--- src/rtl/uart_arb_pkg.sv ---
// Shared types and defaults for the uart_tx round-robin arbiter.
// CLKS_PER_BIT records the 115200 baud divider at 50 MHz; the RTL itself is baud-agnostic.
package uart_arb_pkg;

    localparam int N_REQ_DEF    = 4;
    localparam int CNT_W_DEF    = 16;
    localparam int CLKS_PER_BIT = 434;

    typedef enum logic [2:0] {
        ST_SYNC      = 3'd0,
        ST_IDLE      = 3'd1,
        ST_ISSUE     = 3'd2,
        ST_WAIT_ACT  = 3'd3,
        ST_WAIT_DONE = 3'd4,
        ST_WAIT_CLR  = 3'd5
    } arb_state_t;

    // Width of a requester index; never narrower than one bit.
    function automatic int idx_width(input int n);
        return (n > 2) ? $clog2(n) : 1;
    endfunction

endpackage

--- src/rtl/uart_tx_arbiter_if.sv ---
// Requester byte bus plus the uart_tx activate/active/done handshake.
// slave = arbiter side, master = requesters and transmitter side.
interface uart_tx_arbiter_if
    import uart_arb_pkg::*;
#(
    parameter int N_REQ = N_REQ_DEF
) ();

    logic [N_REQ-1:0]   req;
    logic [8*N_REQ-1:0] req_data;
    logic [N_REQ-1:0]   req_last;
    logic [N_REQ-1:0]   ack;

    logic               uart_activate;
    logic [7:0]         uart_data;
    logic               uart_active;
    logic               uart_done;

    modport slave (
        input  req,
        input  req_data,
        input  req_last,
        output ack,
        output uart_activate,
        output uart_data,
        input  uart_active,
        input  uart_done
    );

    modport master (
        output req,
        output req_data,
        output req_last,
        input  ack,
        input  uart_activate,
        input  uart_data,
        output uart_active,
        output uart_done
    );

endinterface

--- src/rtl/uart_tx_arbiter_rr_picker.sv ---
// Combinational round-robin selector: search starts one past i_ptr and wraps.
// When i_lock_en is set only requester i_lock_id is eligible.
module rr_picker
    import uart_arb_pkg::*;
#(
    parameter int N_REQ = N_REQ_DEF,
    parameter int IDX_W = idx_width(N_REQ)
) (
    input  logic [N_REQ-1:0] i_req,
    input  logic [IDX_W-1:0] i_ptr,
    input  logic             i_lock_en,
    input  logic [IDX_W-1:0] i_lock_id,
    output logic             o_valid,
    output logic [IDX_W-1:0] o_idx
);

    logic [N_REQ-1:0] w_masked;

    for (genvar gi = 0; gi < N_REQ; gi++) begin : g_mask
        assign w_masked[gi] = i_req[gi] & (~i_lock_en | (i_lock_id == IDX_W'(gi)));
    end

    // Walk offsets from farthest to nearest so the nearest candidate wins.
    always_comb begin
        int w_cand;
        o_valid = 1'b0;
        o_idx   = '0;
        w_cand  = 0;
        for (int k = N_REQ; k >= 1; k--) begin
            w_cand = int'(i_ptr) + k;
            if (w_cand >= N_REQ) begin
                w_cand = w_cand - N_REQ;
            end
            if (w_masked[w_cand]) begin
                o_valid = 1'b1;
                o_idx   = IDX_W'(w_cand);
            end
        end
    end

endmodule

--- src/rtl/uart_tx_arbiter.sv ---
// Round-robin per-byte arbiter sharing one uart_tx among N_REQ requesters.
// Define UART_ARB_PKT_LOCK_EN to keep multi-byte packets (req_last) contiguous.
module uart_tx_arbiter
    import uart_arb_pkg::*;
#(
    parameter int N_REQ = N_REQ_DEF,
    parameter int CNT_W = CNT_W_DEF
) (
    input  logic                        clk,
    input  logic                        rst,
    uart_tx_arbiter_if.slave            bus,
    output logic [idx_width(N_REQ)-1:0] grant_id,
    output logic                        busy,
    output logic [CNT_W-1:0]            sent_count
);

    localparam int IDX_W = idx_width(N_REQ);

    arb_state_t       r_state;
    arb_state_t       w_state_next;

    logic [N_REQ-1:0] r_ack;
    logic             r_activate;
    logic [7:0]       r_data;
    logic [IDX_W-1:0] r_grant_id;
    logic [CNT_W-1:0] r_sent_count;

    logic             w_grant;
    logic             w_count_inc;
    logic             w_pick_valid;
    logic [IDX_W-1:0] w_pick_idx;
    logic [7:0]       w_pick_byte;
    logic [N_REQ-1:0] w_ack_next;
    logic             w_lock_en;
    logic [IDX_W-1:0] w_lock_id;

    rr_picker #(
        .N_REQ (N_REQ),
        .IDX_W (IDX_W)
    ) u_picker (
        .i_req     (bus.req),
        .i_ptr     (r_grant_id),
        .i_lock_en (w_lock_en),
        .i_lock_id (w_lock_id),
        .o_valid   (w_pick_valid),
        .o_idx     (w_pick_idx)
    );

    assign w_pick_byte = bus.req_data[{w_pick_idx, 3'b000} +: 8];

    for (genvar gi = 0; gi < N_REQ; gi++) begin : g_ack
        assign w_ack_next[gi] = w_grant & (w_pick_idx == IDX_W'(gi));
    end

`ifdef UART_ARB_PKT_LOCK_EN
    logic             r_lock_valid;
    logic [IDX_W-1:0] r_lock_id;

    // A granted non-final byte pins the picker to that requester.
    always_ff @(posedge clk) begin
        if (rst) begin
            r_lock_valid <= 1'b0;
            r_lock_id    <= '0;
        end else if (w_grant) begin
            r_lock_valid <= ~bus.req_last[w_pick_idx];
            r_lock_id    <= w_pick_idx;
        end
    end

    assign w_lock_en = r_lock_valid;
    assign w_lock_id = r_lock_id;
`else
    logic w_unused_last;

    assign w_lock_en     = 1'b0;
    assign w_lock_id     = '0;
    assign w_unused_last = ^bus.req_last;
`endif

    always_ff @(posedge clk) begin
        if (rst) begin
            r_state <= ST_SYNC;
        end else begin
            r_state <= w_state_next;
        end
    end

    // SYNC exists because uart_tx has no reset and may still be mid-frame.
    always_comb begin
        w_state_next = r_state;
        w_grant      = 1'b0;
        w_count_inc  = 1'b0;
        case (r_state)
            ST_SYNC: begin
                if (!bus.uart_active && !bus.uart_done) begin
                    w_state_next = ST_IDLE;
                end
            end
            ST_IDLE: begin
                if (w_pick_valid) begin
                    w_grant      = 1'b1;
                    w_state_next = ST_ISSUE;
                end
            end
            ST_ISSUE: begin
                w_state_next = ST_WAIT_ACT;
            end
            ST_WAIT_ACT: begin
                if (bus.uart_active) begin
                    w_state_next = ST_WAIT_DONE;
                end
            end
            ST_WAIT_DONE: begin
                if (bus.uart_done) begin
                    w_count_inc  = 1'b1;
                    w_state_next = ST_WAIT_CLR;
                end
            end
            ST_WAIT_CLR: begin
                // done lasts two cycles; wait it out so it is counted once.
                if (!bus.uart_done) begin
                    w_state_next = ST_IDLE;
                end
            end
            default: begin
                w_state_next = ST_SYNC;
            end
        endcase
    end

    always_ff @(posedge clk) begin
        if (rst) begin
            r_ack        <= '0;
            r_activate   <= 1'b0;
            r_data       <= '0;
            r_grant_id   <= IDX_W'(N_REQ - 1);
            r_sent_count <= '0;
        end else begin
            r_ack      <= w_ack_next;
            r_activate <= w_grant;
            if (w_grant) begin
                r_data     <= w_pick_byte;
                r_grant_id <= w_pick_idx;
            end
            if (w_count_inc) begin
                r_sent_count <= r_sent_count + 1'b1;
            end
        end
    end

    assign bus.ack           = r_ack;
    assign bus.uart_activate = r_activate;
    assign bus.uart_data     = r_data;
    assign grant_id          = r_grant_id;
    assign busy              = (r_state != ST_IDLE);
    assign sent_count        = r_sent_count;

endmodule
--- src/flat_wrapper.sv ---
// flat-port wrapper written by rule: the top's interface ports become plain ports
module uart_tx_arbiter_flat import uart_arb_pkg::*;
#(
    parameter int N_REQ = N_REQ_DEF,
    parameter int CNT_W = CNT_W_DEF
)
  (clk, rst, grant_id, busy, sent_count, bus_req, bus_req_data, bus_req_last, bus_ack, bus_uart_activate, bus_uart_data, bus_uart_active, bus_uart_done);
  uart_tx_arbiter_if #(.N_REQ(N_REQ)) bus_i ();
  input  logic clk;
  input  logic rst;
  output logic [idx_width(N_REQ)-1:0] grant_id;
  output logic busy;
  output logic [CNT_W-1:0] sent_count;
  input wire logic [$bits(bus_i.req)-1:0] bus_req;
  input wire logic [$bits(bus_i.req_data)-1:0] bus_req_data;
  input wire logic [$bits(bus_i.req_last)-1:0] bus_req_last;
  output wire logic [$bits(bus_i.ack)-1:0] bus_ack;
  output wire logic [$bits(bus_i.uart_activate)-1:0] bus_uart_activate;
  output wire logic [$bits(bus_i.uart_data)-1:0] bus_uart_data;
  input wire logic [$bits(bus_i.uart_active)-1:0] bus_uart_active;
  input wire logic [$bits(bus_i.uart_done)-1:0] bus_uart_done;
  assign bus_i.req = bus_req;
  assign bus_i.req_data = bus_req_data;
  assign bus_i.req_last = bus_req_last;
  assign bus_ack = bus_i.ack;
  assign bus_uart_activate = bus_i.uart_activate;
  assign bus_uart_data = bus_i.uart_data;
  assign bus_i.uart_active = bus_uart_active;
  assign bus_i.uart_done = bus_uart_done;
  uart_tx_arbiter #(.N_REQ(N_REQ), .CNT_W(CNT_W)) u_core (.clk(clk), .rst(rst), .bus(bus_i), .grant_id(grant_id), .busy(busy), .sent_count(sent_count));
endmodule
--- config.mk ---
export PLATFORM = asap7
export DESIGN_NAME = uart_tx_arbiter_flat
export DESIGN_NICKNAME = d
export VERILOG_FILES = /design/src/rtl/uart_arb_pkg.sv /design/src/rtl/uart_tx_arbiter_if.sv /design/src/rtl/uart_tx_arbiter_rr_picker.sv /design/src/rtl/uart_tx_arbiter.sv /design/src/flat_wrapper.sv
export SDC_FILE = /design/constraint.sdc
export NUM_CORES = 1
export LEC_CHECK = 0
export BUFFER_PORTS_ARGS = -buffer_cell BUFx4_ASAP7_75t_R
export CAP_MARGIN = 20
export CORE_UTILIZATION = 55
export CORNER = BC
export DETAILED_ROUTE_END_ITERATION = 7
export PLACE_DENSITY = 0.95
export SYNTH_ARGS = -nofsm -noshare
export SYNTH_HDL_FRONTEND = slang
export SYNTH_SLANG_ARGS = --single-unit
export TNS_END_PERCENT = 50
--- constraint.sdc ---
# times in ps, capacitances in fF
create_clock -name clk -period 490 [get_ports clk]
set_input_delay 98 -clock clk [delete_from_list [all_inputs] [get_ports clk]]
set_output_delay 98 -clock clk [all_outputs]
set_load 1 [all_outputs]
# After elaboration in Yosys (flattened, before gate mapping)
# Index checks and enable logic that the tools add are counted.
# totals
ff_bits,34
input_bits,44
out_inout_bits,32
# op_classes
add_sub_neg,9
order_cmp,8
n_eq_ne,14
shifts,1
muxes,34
bitwise,4
reduce_logical,6
# ops
operator,n
$lt 32x4->1 const B,4
$mux 32,4
$shiftx 32x6->8,1
$pmux 3 s6,1
$add 16x1->16 const B,1
$mux 1,16
$mux 3,5
$sub 3x3->4 const B,3
$ge 3x3->1 const B,3
$bmux 1 s2,4
$mux 2,4
$ne 2x2->1 const B,4
$add 2x2->3 const B,2
$eq 3x2->1 const B,2
$eq 3x3->1 const B,2
$reduce_and 5->1,1
$sub 4x3->5 const B,1
$add 2x3->4 const B,1
$and 1x1->1,4
$eq 2x2->1 const B,2
$ge 4x3->1 const B,1
$add 2x1->3 const B,1
$eq 3x1->1 const B,1
$logic_not 3->1,1
other kinds (6),7

# Longest topological paths before layout
# Gate-level depths: netlist (run 1).
# depth
depth_word,13
mapped_depth,7
mapped_depth_nobuf,5

# Cells and area by module
# A second synthesis (run 1) with hierarchy kept.
# unflattened
hier_cells,246
hier_area_um2,28.752
# by_module_without_submodules
module,n_inst,cells_each,area_each_um2,seq_area_each_um2
uart_tx_arbiter,1,215,25.777,9.914
rr_picker,1,31,2.974,0.000

# Least setup slack after synthesis (run 1)
# Ideal clock, no wire load.
# synth_timing
path_kind,input to register
from,input port bus_req[0]
to,"register u_core.r_data[0], in the netlist u_core.bus.uart_data[0]"
setup_time_ps,15.2
arrival_time_ps,235.3
required_ps,474.8
setup_slack_ps,239.5
path_stages,6
n_path_buf,1
cell_sequence,INVx1 > AOI221x1 > OAI21x1 > BUFx2 > AO21x1 > OA211x2
# synth_via
elab_chain_len,9
# synth_rtl
element,line,rtl
from (decl),flat_wrapper.sv:14,input wire logic [$bits(bus_i.req)-1:0] bus_req;
"parallel branches: the longest is 9 deep, another holds $shiftx 32x6->8",n/a,
to (signal assigned),uart_tx_arbiter.sv:142,r_data <= w_pick_byte;
to (decl),uart_tx_arbiter.sv:24,logic [7:0] r_data;
# Several ways; the timed one is not identified. The select of a mux whose other input is x is not followed.
# A chain may end at the register's enable or synchronous reset.

# Worst setup path after layout (run 1)
# layout_timing
from,input port bus_req[3]
to,"register u_core.r_data[2], in the netlist u_core.bus.uart_data[2]"
# The elaborated chain is that of the path after synthesis.

==> results of run 1 <==
==> stage by stage <==
step / std cells / setup slack (ps) / hold slack (ps) / power [mW]
final: 340 / 231.8 / 48.04 / 0.3650
after global routing: 340 / 227.5 / 49.77 / 0.3778
after CTS: 340 / 233.4 / 47.49 / 0.3655
after floorplan: 223 / 239.5 / 45.13 / 0.2743
after global placement: 333 / 191.0 / 46.21 / 0.3158
after detailed placement: 333 / 189.4 / 47.33 / 0.3173
==> synthesized netlist by cell type <==
master | count | area, um^2
AO21x1 | 10 | 0.8748
NAND2x1 | 8 | 0.6998
AO221x1 | 9 | 1.312
BUFx2 | 7 | 0.5103
NAND2x2 | 1 | 0.1458
INVx1 | 39 | 1.706
OR5x1 | 3 | 0.3499
XNOR2x2 | 7 | 1.123
AND2x2 | 17 | 1.487
BUFx6f | 2 | 0.2916
AND3x1 | 10 | 0.8748
OA21x2 | 10 | 1.021
NOR2x1 | 4 | 0.3499
OR4x1 | 8 | 0.8165
OR2x2 | 5 | 0.4374
NAND3x1 | 2 | 0.3208
AOI221x1 | 1 | 0.2041
AND4x1 | 3 | 0.3062
AOI211x1 | 1 | 0.1750
XNOR2x1 | 2 | 0.3499
AND2x4 | 1 | 0.1458
AOI21x1 | 1 | 0.1166
BUFx3 | 2 | 0.1750
OA211x2 | 19 | 2.216
DFFHQNx1 | 34 | 9.914
AO32x1 | 1 | 0.1166
OR3x1 | 11 | 0.9623
OAI21x1 | 4 | 0.4666
OA22x2 | 1 | 0.1458
==> worst max path at each step <==
stage / slack, ps / start / endpoint
after floorplan: 239 / bus_req[0] / u_core.bus.uart_data[0]
after global placement: 191 / bus_req[3] / u_core.bus.uart_data[3]
after detailed placement: 189 / bus_req[3] / u_core.bus.uart_data[2]
after CTS: 233 / bus_req[3] / u_core.bus.uart_data[2]
after global routing: 227 / bus_req[3] / u_core.bus.uart_data[2]
final: 232 / bus_req[3] / u_core.bus.uart_data[2]
==> power breakdown <==
group	switching, mW	internal, mW
sequential	0.0125	0.136
clock	0.0334	0.0190
combinational	0.0734	0.0912
total	0.119	0.246
==> layout by cell type (no fill, tap or decap), types with 8 or more instances in the layout <==
cell type and count:
OA21x2 10, OR4x1 8, AND3x1 10, OA211x2 19, NAND2x1 8, BUFx4 71, INVx1 39, AO221x1 9
DFFHQNx1 34, AO21x1 10, OR3x1 11, AND2x2 17
==> registers in the layout (all words and copies together), names as in the netlist <==
signal and count:
u_core.bus.uart_data 8, u_core.grant_id 2, u_core.bus.ack 4, u_core.sent_count 16, u_core.bus.uart_activate 1, u_core.r_state 3
==> area by class of cell <==
cell class	instances	area (um^2)
multi-input combinational	139	15.02
inverter	39	1.706
timing repair buffer	71	7.246
sequential	34	9.914
tap	50	1.458
clock buffer	7	0.5103
fill	252	11.53
==> cells by family (layout without fill, tap and decap cells) <==
| group | after synthesis | count (layout) | share of synthesized area |
|---|---|---|---|
| AND/OR/NAND/NOR | 73 | 73 | 0.2497 |
| AO/OA/AOI/OAI | 57 | 57 | 0.2408 |
| buffers and inverters | 50 | 117 | 0.09715 |
| flip-flops | 34 | 34 | 0.3590 |
| XOR/XNOR | 9 | 9 | 0.05333 |
==> worst register-to-register path, stage delays in order, from the launching register on <==
cell and delay, ps:
DFFHQNx1 53, INVx1 26, OR5x1 66, OR5x1 47, XNOR2x2 24, AND2x2 14
==> per-layer routing <==
layer	GRT usage	up-vias	share of wire
M2	0.1683	1138	0.33
M6	0	0	0
M4	0.06567	30	0.15
M1	-	902	-
M7	0	-	0
M5	0.03139	0	0.043
M3	0.1772	164	0.48
==> flow_metrics.py, run 1 <==
metrics = {
    "status": {
        "status": "finished clean",
    },
    "drt": {
        "wl_m4_um": 84,
        "vias_per_cell": 6.571,
        "wirelength_um": 554,
        "drt_iter0_drc": 67,
        "ant_nets": 0,
        "wl_per_cell_um": 1.629,
        "wl_m2_um": 181,
        "wl_m3_um": 264,
        "drc": 0,
        "dr_total_vias": 2234,
        "firstDrtPassIters": 4,
    },
    "placement": {
        "place.port_buffers": 71,
        "hpwl_um": 435.4,
        "gp_congestion": 0.5147,
        "place_area_um2": 35.34,
    },
    "synth": {
        "synth_seq_cells": 34,
        "ys_seq_area_frac": 0.3590,
        "yosysWarnings": 1,
        "netlist_instances": 223,
        "postSynthAreaPerCell_um2": 0.1238,
        "synth_cell_types": 29,
        "synth_area_um2": 27.62,
        "syn_nets": 267,
    },
    "floorplan": {
        "die_h_um": 9.085,
        "ios": 76,
        "die_w_um": 9.085,
        "fp.coreArea_um2": 47.39,
        "initial_utilization": 0.5828,
        "rows": 25,
        "die_area_um2": 82.54,
    },
    "setup_path": {
        "path_cells": "BUFx4, OR4x1, AND4x1, NAND3x1, AO221x1, OA211x2",
        "ff2ff_setup_slack_ps": 254,
        "rr_worst_depth": 5,
        "cp_num_cells": 6,
        "r2r_start": "u_core.r_state[0]",
        "crit_type": "in -> reg",
        "cp-start-kind": "input port",
        "arrival_ps": 288,
        "slowest_delay_ps": 47,
        "cp.required_ps": 519,
        "end_kind": "flip-flop",
        "cp_num_buf_inv": 1,
        "crit_fanout": 15,
        "crit_family": "simple AND/OR/NAND/NOR gates",
        "critPathSlowestCell": "NAND3x1",
        "r2r_end": "u_core.sent_count[9]",
    },
    "cts": {
        "worstSkewPairLatency_ps": 37,
        "htreeDepth": 2,
        "clockBufferDepth": 2,
        "clk_pin_slew_ps": 21,
        "clock_sinks": 34,
        "numCtsBuffers": 5,
        "hold_buffers": 0,
        "cts_tree": "done",
        "cts-root-buf": "BUFx2",
        "cts_resized": 0,
        "postCtsSetupRepairBufs": 0,
    },
    "finish": {
        "area_growth_pct": 29.83,
        "stdcell_area_um2": 35.85,
        "drive_gt1_frac": 0.4793,
        "final_util": 0.7566,
        "n_antenna_cell": 0,
        "nNetsFinal": 334,
    },
    "global_route": {
        "grt-ovfl-total": 0,
        "grt_max_degree": 26,
        "grt_pass1_vias": 2182,
        "track_usage": 0.09029,
        "grt_pass1_wl_um": 931,
    },
    "timing": {
        "fin_tns_setup_ps": 0,
        "period_needed_ps": 258.2,
        "timing.fmax_mhz": 3873,
        "finalSetupViolCount": 0,
        "hold_violations": 0,
        "worst_slew_pin_slew_ps": 124.8,
        "post-route-period-util": 0.5270,
        "slew_viol_final": 0,
        "rsz0062_at_grt": "false",
        "relSlewSlack": 0.6101,
        "clock-skew-final_ps": 2.935,
    },
    "min_path": {
        "hold_path.startpoint": "u_core.sent_count[14]",
        "whs_endpoint": "u_core.sent_count[14]",
        "hold_path_class": "reg -> reg",
        "hold_depth": 2,
    },
    "power": {
        "p_leak_nw": 23.29,
        "ir_drop_mv": 2.192,
        "power_density_nw_per_um2": 10180,
    },
    "run": {
        "max-cap-violations": 0,
    },
}
No activity file was read; power rests on OpenSTA's default activity.
==> run 2, diff against run 1 <==
Settings changed: CORE_UTILIZATION 55 to 51, PLACE_DENSITY 0.95 to 0.89.
Clock period 490 ps to 268 ps, I/O delays scaled along.
==> run 2 against run 1 <==
  * Routed wire length rose by 3.8%
  * Sequential share of layout area fell by 0.75 points
  * Clock power rose by 150%
  * Total power rose by 97%
  * Setup slack got worse by 180 ps
  * Combinational power rose by 97%
  * Critical path depth did not move
  * Die area rose by 6.1%
  * Hold slack got worse by 20 ps
  * Final cell count rose by 2.9%
  * Via count rose by 3.9%
  * Critical endpoint is now u_core.sent_count[8]
==> flow_metrics.py, run 2 (same netlist as run 1, synthesis figures left out) <==
metrics = {
    "status": {
        "status": "finished clean",
    },
    "finish": {
        "n_antenna_cell": 0,
        "final_util": 0.7202,
        "mostFrequentLayoutCells": "BUFx4 (71), INVx1 (39), DFFHQNx1 (34)",
        "largest_reg_flops": 16,
        "layout_commonest_cell": "BUFx4",
        "area_growth_pct": 33.47,
        "drive_gt1_frac": 0.4933,
        "stdcell_area_um2": 36.86,
        "nNetsFinal": 341,
    },
    "timing": {
        "worst_slew_pin_slew_ps": 82.93,
        "finalSetupViolCount": 0,
        "rsz0062_at_grt": "false",
        "clock-skew-final_ps": 3.312,
        "fin_ws_ps": 50.60,
        "relSlewSlack": 0.7409,
        "slew_viol_final": 0,
        "fin_tns_setup_ps": 0,
        "post-route-period-util": 0.8112,
        "hold_violations": 0,
        "period_needed_ps": 217.4,
        "timing.fmax_mhz": 4600,
    },
    "run": {
        "max-cap-violations": 0,
    },
    "setup_path": {
        "cp-start-kind": "flip-flop",
        "critPathSlowestCell": "OR5x1",
        "crit_fanout": 14,
        "ff2ff_setup_slack_ps": 51,
        "r2r_end": "u_core.sent_count[8]",
        "end_kind": "flip-flop",
        "crit_type": "reg -> reg",
        "cp.required_ps": 298,
        "r2r_start": "u_core.r_state[0]",
        "crit_family": "simple AND/OR/NAND/NOR gates",
        "rr_worst_depth": 6,
        "arrival_ps": 247,
        "slowest_delay_ps": 58,
        "path_cells": "INVx1, OR5x1, BUFx3, OR4x1, NAND2x1, AND3x1",
        "cp_num_buf_inv": 2,
    },
    "power": {
        "p_leak_nw": 24.28,
        "power_density_nw_per_um2": 19560,
        "ir_drop_mv": 4.905,
    },
    "drt": {
        "firstDrtPassIters": 4,
        "ant_nets": 0,
        "wirelength_um": 575,
        "drt_iter0_drc": 35,
        "drc": 0,
        "wl_per_cell_um": 1.643,
        "dr_total_vias": 2321,
        "vias_per_cell": 6.631,
    },
    "floorplan": {
        "fp.coreArea_um2": 51.18,
        "initial_utilization": 0.5396,
        "ios": 76,
        "die_area_um2": 87.57,
        "rows": 26,
        "die_w_um": 9.358,
        "die_h_um": 9.358,
    },
    "cts": {
        "postCtsSetupRepairBufs": 0,
        "clk_pin_slew_ps": 24,
        "clockBufferDepth": 2,
        "cts_resized": 0,
        "htreeDepth": 2,
        "worstSkewPairLatency_ps": 38,
        "clock_sinks": 34,
        "cts-root-buf": "BUFx2",
        "hold_buffers": 0,
        "cts_tree": "done",
        "numCtsBuffers": 5,
    },
    "placement": {
        "gp_congestion": 0.5373,
        "place.port_buffers": 71,
        "pre_cts_ws_ps": 30.84,
        "place_area_um2": 36.07,
        "hpwl_um": 461.6,
    },
    "global_route": {
        "grt_pass1_wl_um": 925,
        "grt-ovfl-total": 0,
        "track_usage": 0.08265,
        "grt_pass1_vias": 2177,
        "grt_max_degree": 19,
    },
    "min_path": {
        "hold_path_class": "in -> reg",
        "hold_depth": 2,
        "whs_endpoint": "u_core.sent_count[3]",
        "hold_path.startpoint": "rst",
    },
}
[run 2: cell types whose count changed in the layout (fill, tap and decap cells not counted), sizes merged]
cell  delta
BUF      +8
[run 2: metal layers]
| layer | global-route usage | routed length (um) | vias to the layer above |
|---|---|---|---|
| M1 | - | - | 918 |
| M2 | 0.1643 | 194 | 1179 |
| M3 | 0.1505 | 260 | 168 |
| M4 | 0.03235 | 58 | 56 |
| M5 | 0.06216 | 62 | 0 |
| M6 | 0 | 0 | 0 |
| M7 | 0 | 0 | - |
[run 2: worst max path at each step]
stage,from,cells past startpoint,end
detailed placement,bus_uart_done,7,u_core.sent_count[8]
finish,u_core.r_state[0],6,u_core.sent_count[8]
global placement,bus_uart_done,7,u_core.sent_count[8]
CTS,u_core.r_state[0],6,u_core.sent_count[8]
floorplan,bus_req[0],6,u_core.bus.uart_data[0]
global route,u_core.r_state[0],6,u_core.sent_count[8]
[run 2: layout make-up]
class	instances	area, um^2
inverters	39	1.706
well taps	52	1.516
multi-input cells	139	15.02
fillers	276	14.32
clock buffers	8	0.7873
repair buffers	78	7.917
flip-flops and latches	34	9.914
[run 2: through the flow]
step                hold WS [ps]  instances  power [mW]
floorplan                  45.13        223      0.5015
detailed placement         47.96        342      0.5993
finish                     28.43        350      0.7209
global placement           46.38        342      0.5959
global route               26.93        350      0.7411
CTS                        28.44        350      0.7206
[run 2: worst register-to-register path: cells and delay by family (launching register included)]
family,cells,stage delay (ps)
flops,1,53
buf+inv,2,42
simple gates,4,114
[run 2: power breakdown]
part           internal [mW]  switching [mW]  leakage, nW  total [mW]
logic                  0.181           0.144         18.2       0.325
registers              0.248          0.0188         5.51       0.267
clock network         0.0639          0.0654        0.576       0.129
==> run 3, diff against run 2 <==
Clock period 268 ps to 220 ps, I/O delays scaled along.
==> run 3 against run 2 <==
  * Global-route usage decreased by 0.13 points
  * Hold slack lost 8.3 ps
  * Sequential share of layout area decreased by 0.45 points
  * Clock power rose by 32%
  * Via count fell by 0.13%
  * Die area is the same
  * Core utilization up 1.2 points
  * Sequential power increased by 20%
  * Critical path type is now reg -> out
==> flow_metrics.py, run 3 (same netlist as run 1, synthesis figures left out) <==
metrics = {
    "finish": {
        "drive_gt1_frac": 0.5017,
        "largest_reg_flops": 16,
        "area_growth_pct": 35.74,
        "stdcell_area_um2": 37.49,
        "layout_commonest_cell": "BUFx4",
        "mostFrequentLayoutCells": "BUFx4 (71), INVx1 (39), DFFHQNx1 (34)",
        "nNetsFinal": 347,
        "fillCellCount": 273,
        "multi_input_area_um2": 15.02,
        "n_antenna_cell": 0,
        "ff_latch_area_um2": 9.914,
    },
    "timing": {
        "hold_violations": 0,
        "post-route-period-util": 0.9029,
        "slew_viol_final": 0,
        "clock-skew-final_ps": 3.367,
        "relSlewSlack": 0.8249,
        "rsz0062_at_grt": "false",
        "finalSetupViolCount": 0,
        "worst_slew_pin_slew_ps": 56.02,
        "period_needed_ps": 198.6,
        "fin_tns_setup_ps": 0,
        "timing.fmax_mhz": 5034,
    },
    "cts": {
        "postCtsSetupRepairBufs": 0,
        "cts_resized": 0,
        "clock_sinks": 34,
        "cts-root-buf": "BUFx2",
        "cts_tree": "done",
        "clk_pin_slew_ps": 22,
        "worstSkewPairLatency_ps": 38,
        "htreeDepth": 2,
        "numCtsBuffers": 5,
        "clockBufferDepth": 2,
        "hold_buffers": 0,
    },
    "drt": {
        "drt_iter0_drc": 37,
        "vias_per_cell": 6.530,
        "drc": 0,
        "wirelength_um": 585,
        "firstDrtPassIters": 2,
        "dr_total_vias": 2318,
        "wl_per_cell_um": 1.648,
        "ant_nets": 0,
    },
    "power": {
        "clockPowerShare": 0.189,
        "power_density_nw_per_um2": 24010,
        "p_leak_nw": 25.20,
        "p_comb_frac": 0.455,
        "power.internal_mw": 0.6220,
        "power.switching_mw": 0.2781,
        "p_sw_frac": 0.3089,
        "seqPwrFrac": 0.356,
        "ir_drop_mv": 6.851,
    },
    "placement": {
        "gp_congestion": 0.5322,
        "place.port_buffers": 71,
        "place_area_um2": 36.65,
        "hpwl_um": 461.3,
    },
    "floorplan": {
        "rows": 26,
        "die_w_um": 9.358,
        "ios": 76,
        "initial_utilization": 0.5396,
        "die_area_um2": 87.57,
        "die_h_um": 9.358,
        "fp.coreArea_um2": 51.18,
    },
    "setup_path": {
        "path_cells": "BUFx3, INVx1, OR3x1, BUFx4",
        "arrival_ps": 155,
        "cp_num_buf_inv": 3,
        "crit_fanout": 7,
        "cp-start-kind": "flip-flop",
        "critPathSlowestCell": "DFFHQNx1",
        "end_kind": "primary output",
        "crit_family": "buffers and inverters",
        "slowest_delay_ps": 47,
        "crit_type": "reg -> out",
        "cp.required_ps": 176,
    },
    "global_route": {
        "grt_pass1_vias": 2239,
        "grt-ovfl-total": 0,
        "track_usage": 0.08139,
        "grt_max_degree": 19,
        "grt_pass1_wl_um": 922,
    },
    "min_path": {
        "hold_path_class": "in -> reg",
    },
    "run": {
        "max-cap-violations": 0,
    },
    "status": {
        "status": "finished clean",
    },
}
## run 3: per-stage QoR
| step | utilization | setup WS, ps | power, mW | instances | hold WS [ps] |
|---|---|---|---|---|---|
| after global placement | 0.7162 | 8.709 | 0.7360 | 348 | 46.38 |
| after CTS | 0.7325 | 21.47 | 0.9017 | 355 | 19.57 |
| after floorplan | - | 15.03 | 0.6110 | 223 | 40.31 |
| after global routing | 0.7325 | 16.13 | 0.9266 | 355 | 19.09 |
| after detailed placement | 0.7162 | 7.067 | 0.7390 | 348 | 47.49 |
| final | 0.7325 | 21.35 | 0.9001 | 355 | 20.11 |
## run 3: routing by layer
| metal | GRT usage | up-vias | routed length (um) |
|---|---|---|---|
| M1 | - | 929 | - |
| M2 | 0.1565 | 1179 | 205 |
| M3 | 0.1559 | 157 | 267 |
| M4 | 0.03516 | 53 | 53 |
| M5 | 0.05335 | 0 | 59 |
| M6 | 0 | 0 | 0 |
| M7 | 0 | - | 0 |
## run 3: path summary, 6_finish.rpt
kind,from,to,slack [ps],cells after the start
worst max-delay path,u_core.r_state[1],busy,21,4
worst min-delay path,rst,u_core.sent_count[3],20,2
worst max register to register,u_core.r_state[1],u_core.sent_count[9],29,6
worst min register to register,u_core.sent_count[14],u_core.sent_count[14],48,2
## run 3: power groups by stage
stage	logic, mW	registers (mW)	clock network, mW
floorplan	0.280	0.331	0
global placement	0.406	0.330	0
detailed placement	0.408	0.331	0
CTS	0.410	0.321	0.171
global route	0.426	0.322	0.178
finish	0.410	0.321	0.170
## run 3: final cells by class
cell class	instances	area share
Multi-Input combinational cell	139	0.4006
Sequential cell	34	0.2645
Timing Repair Buffer	84	0.2268
Inverter	39	0.04551
Tap cell	52	0.04045
Clock buffer	7	0.02217
## run 3: worst reg2reg max path: stages (launching register included)
cell      delay, ps
DFFHQNx1         47
NAND2x2           8
OR5x1            35
BUFx6f           19
OR5x1            40
XNOR2x2          23
AND2x2           14
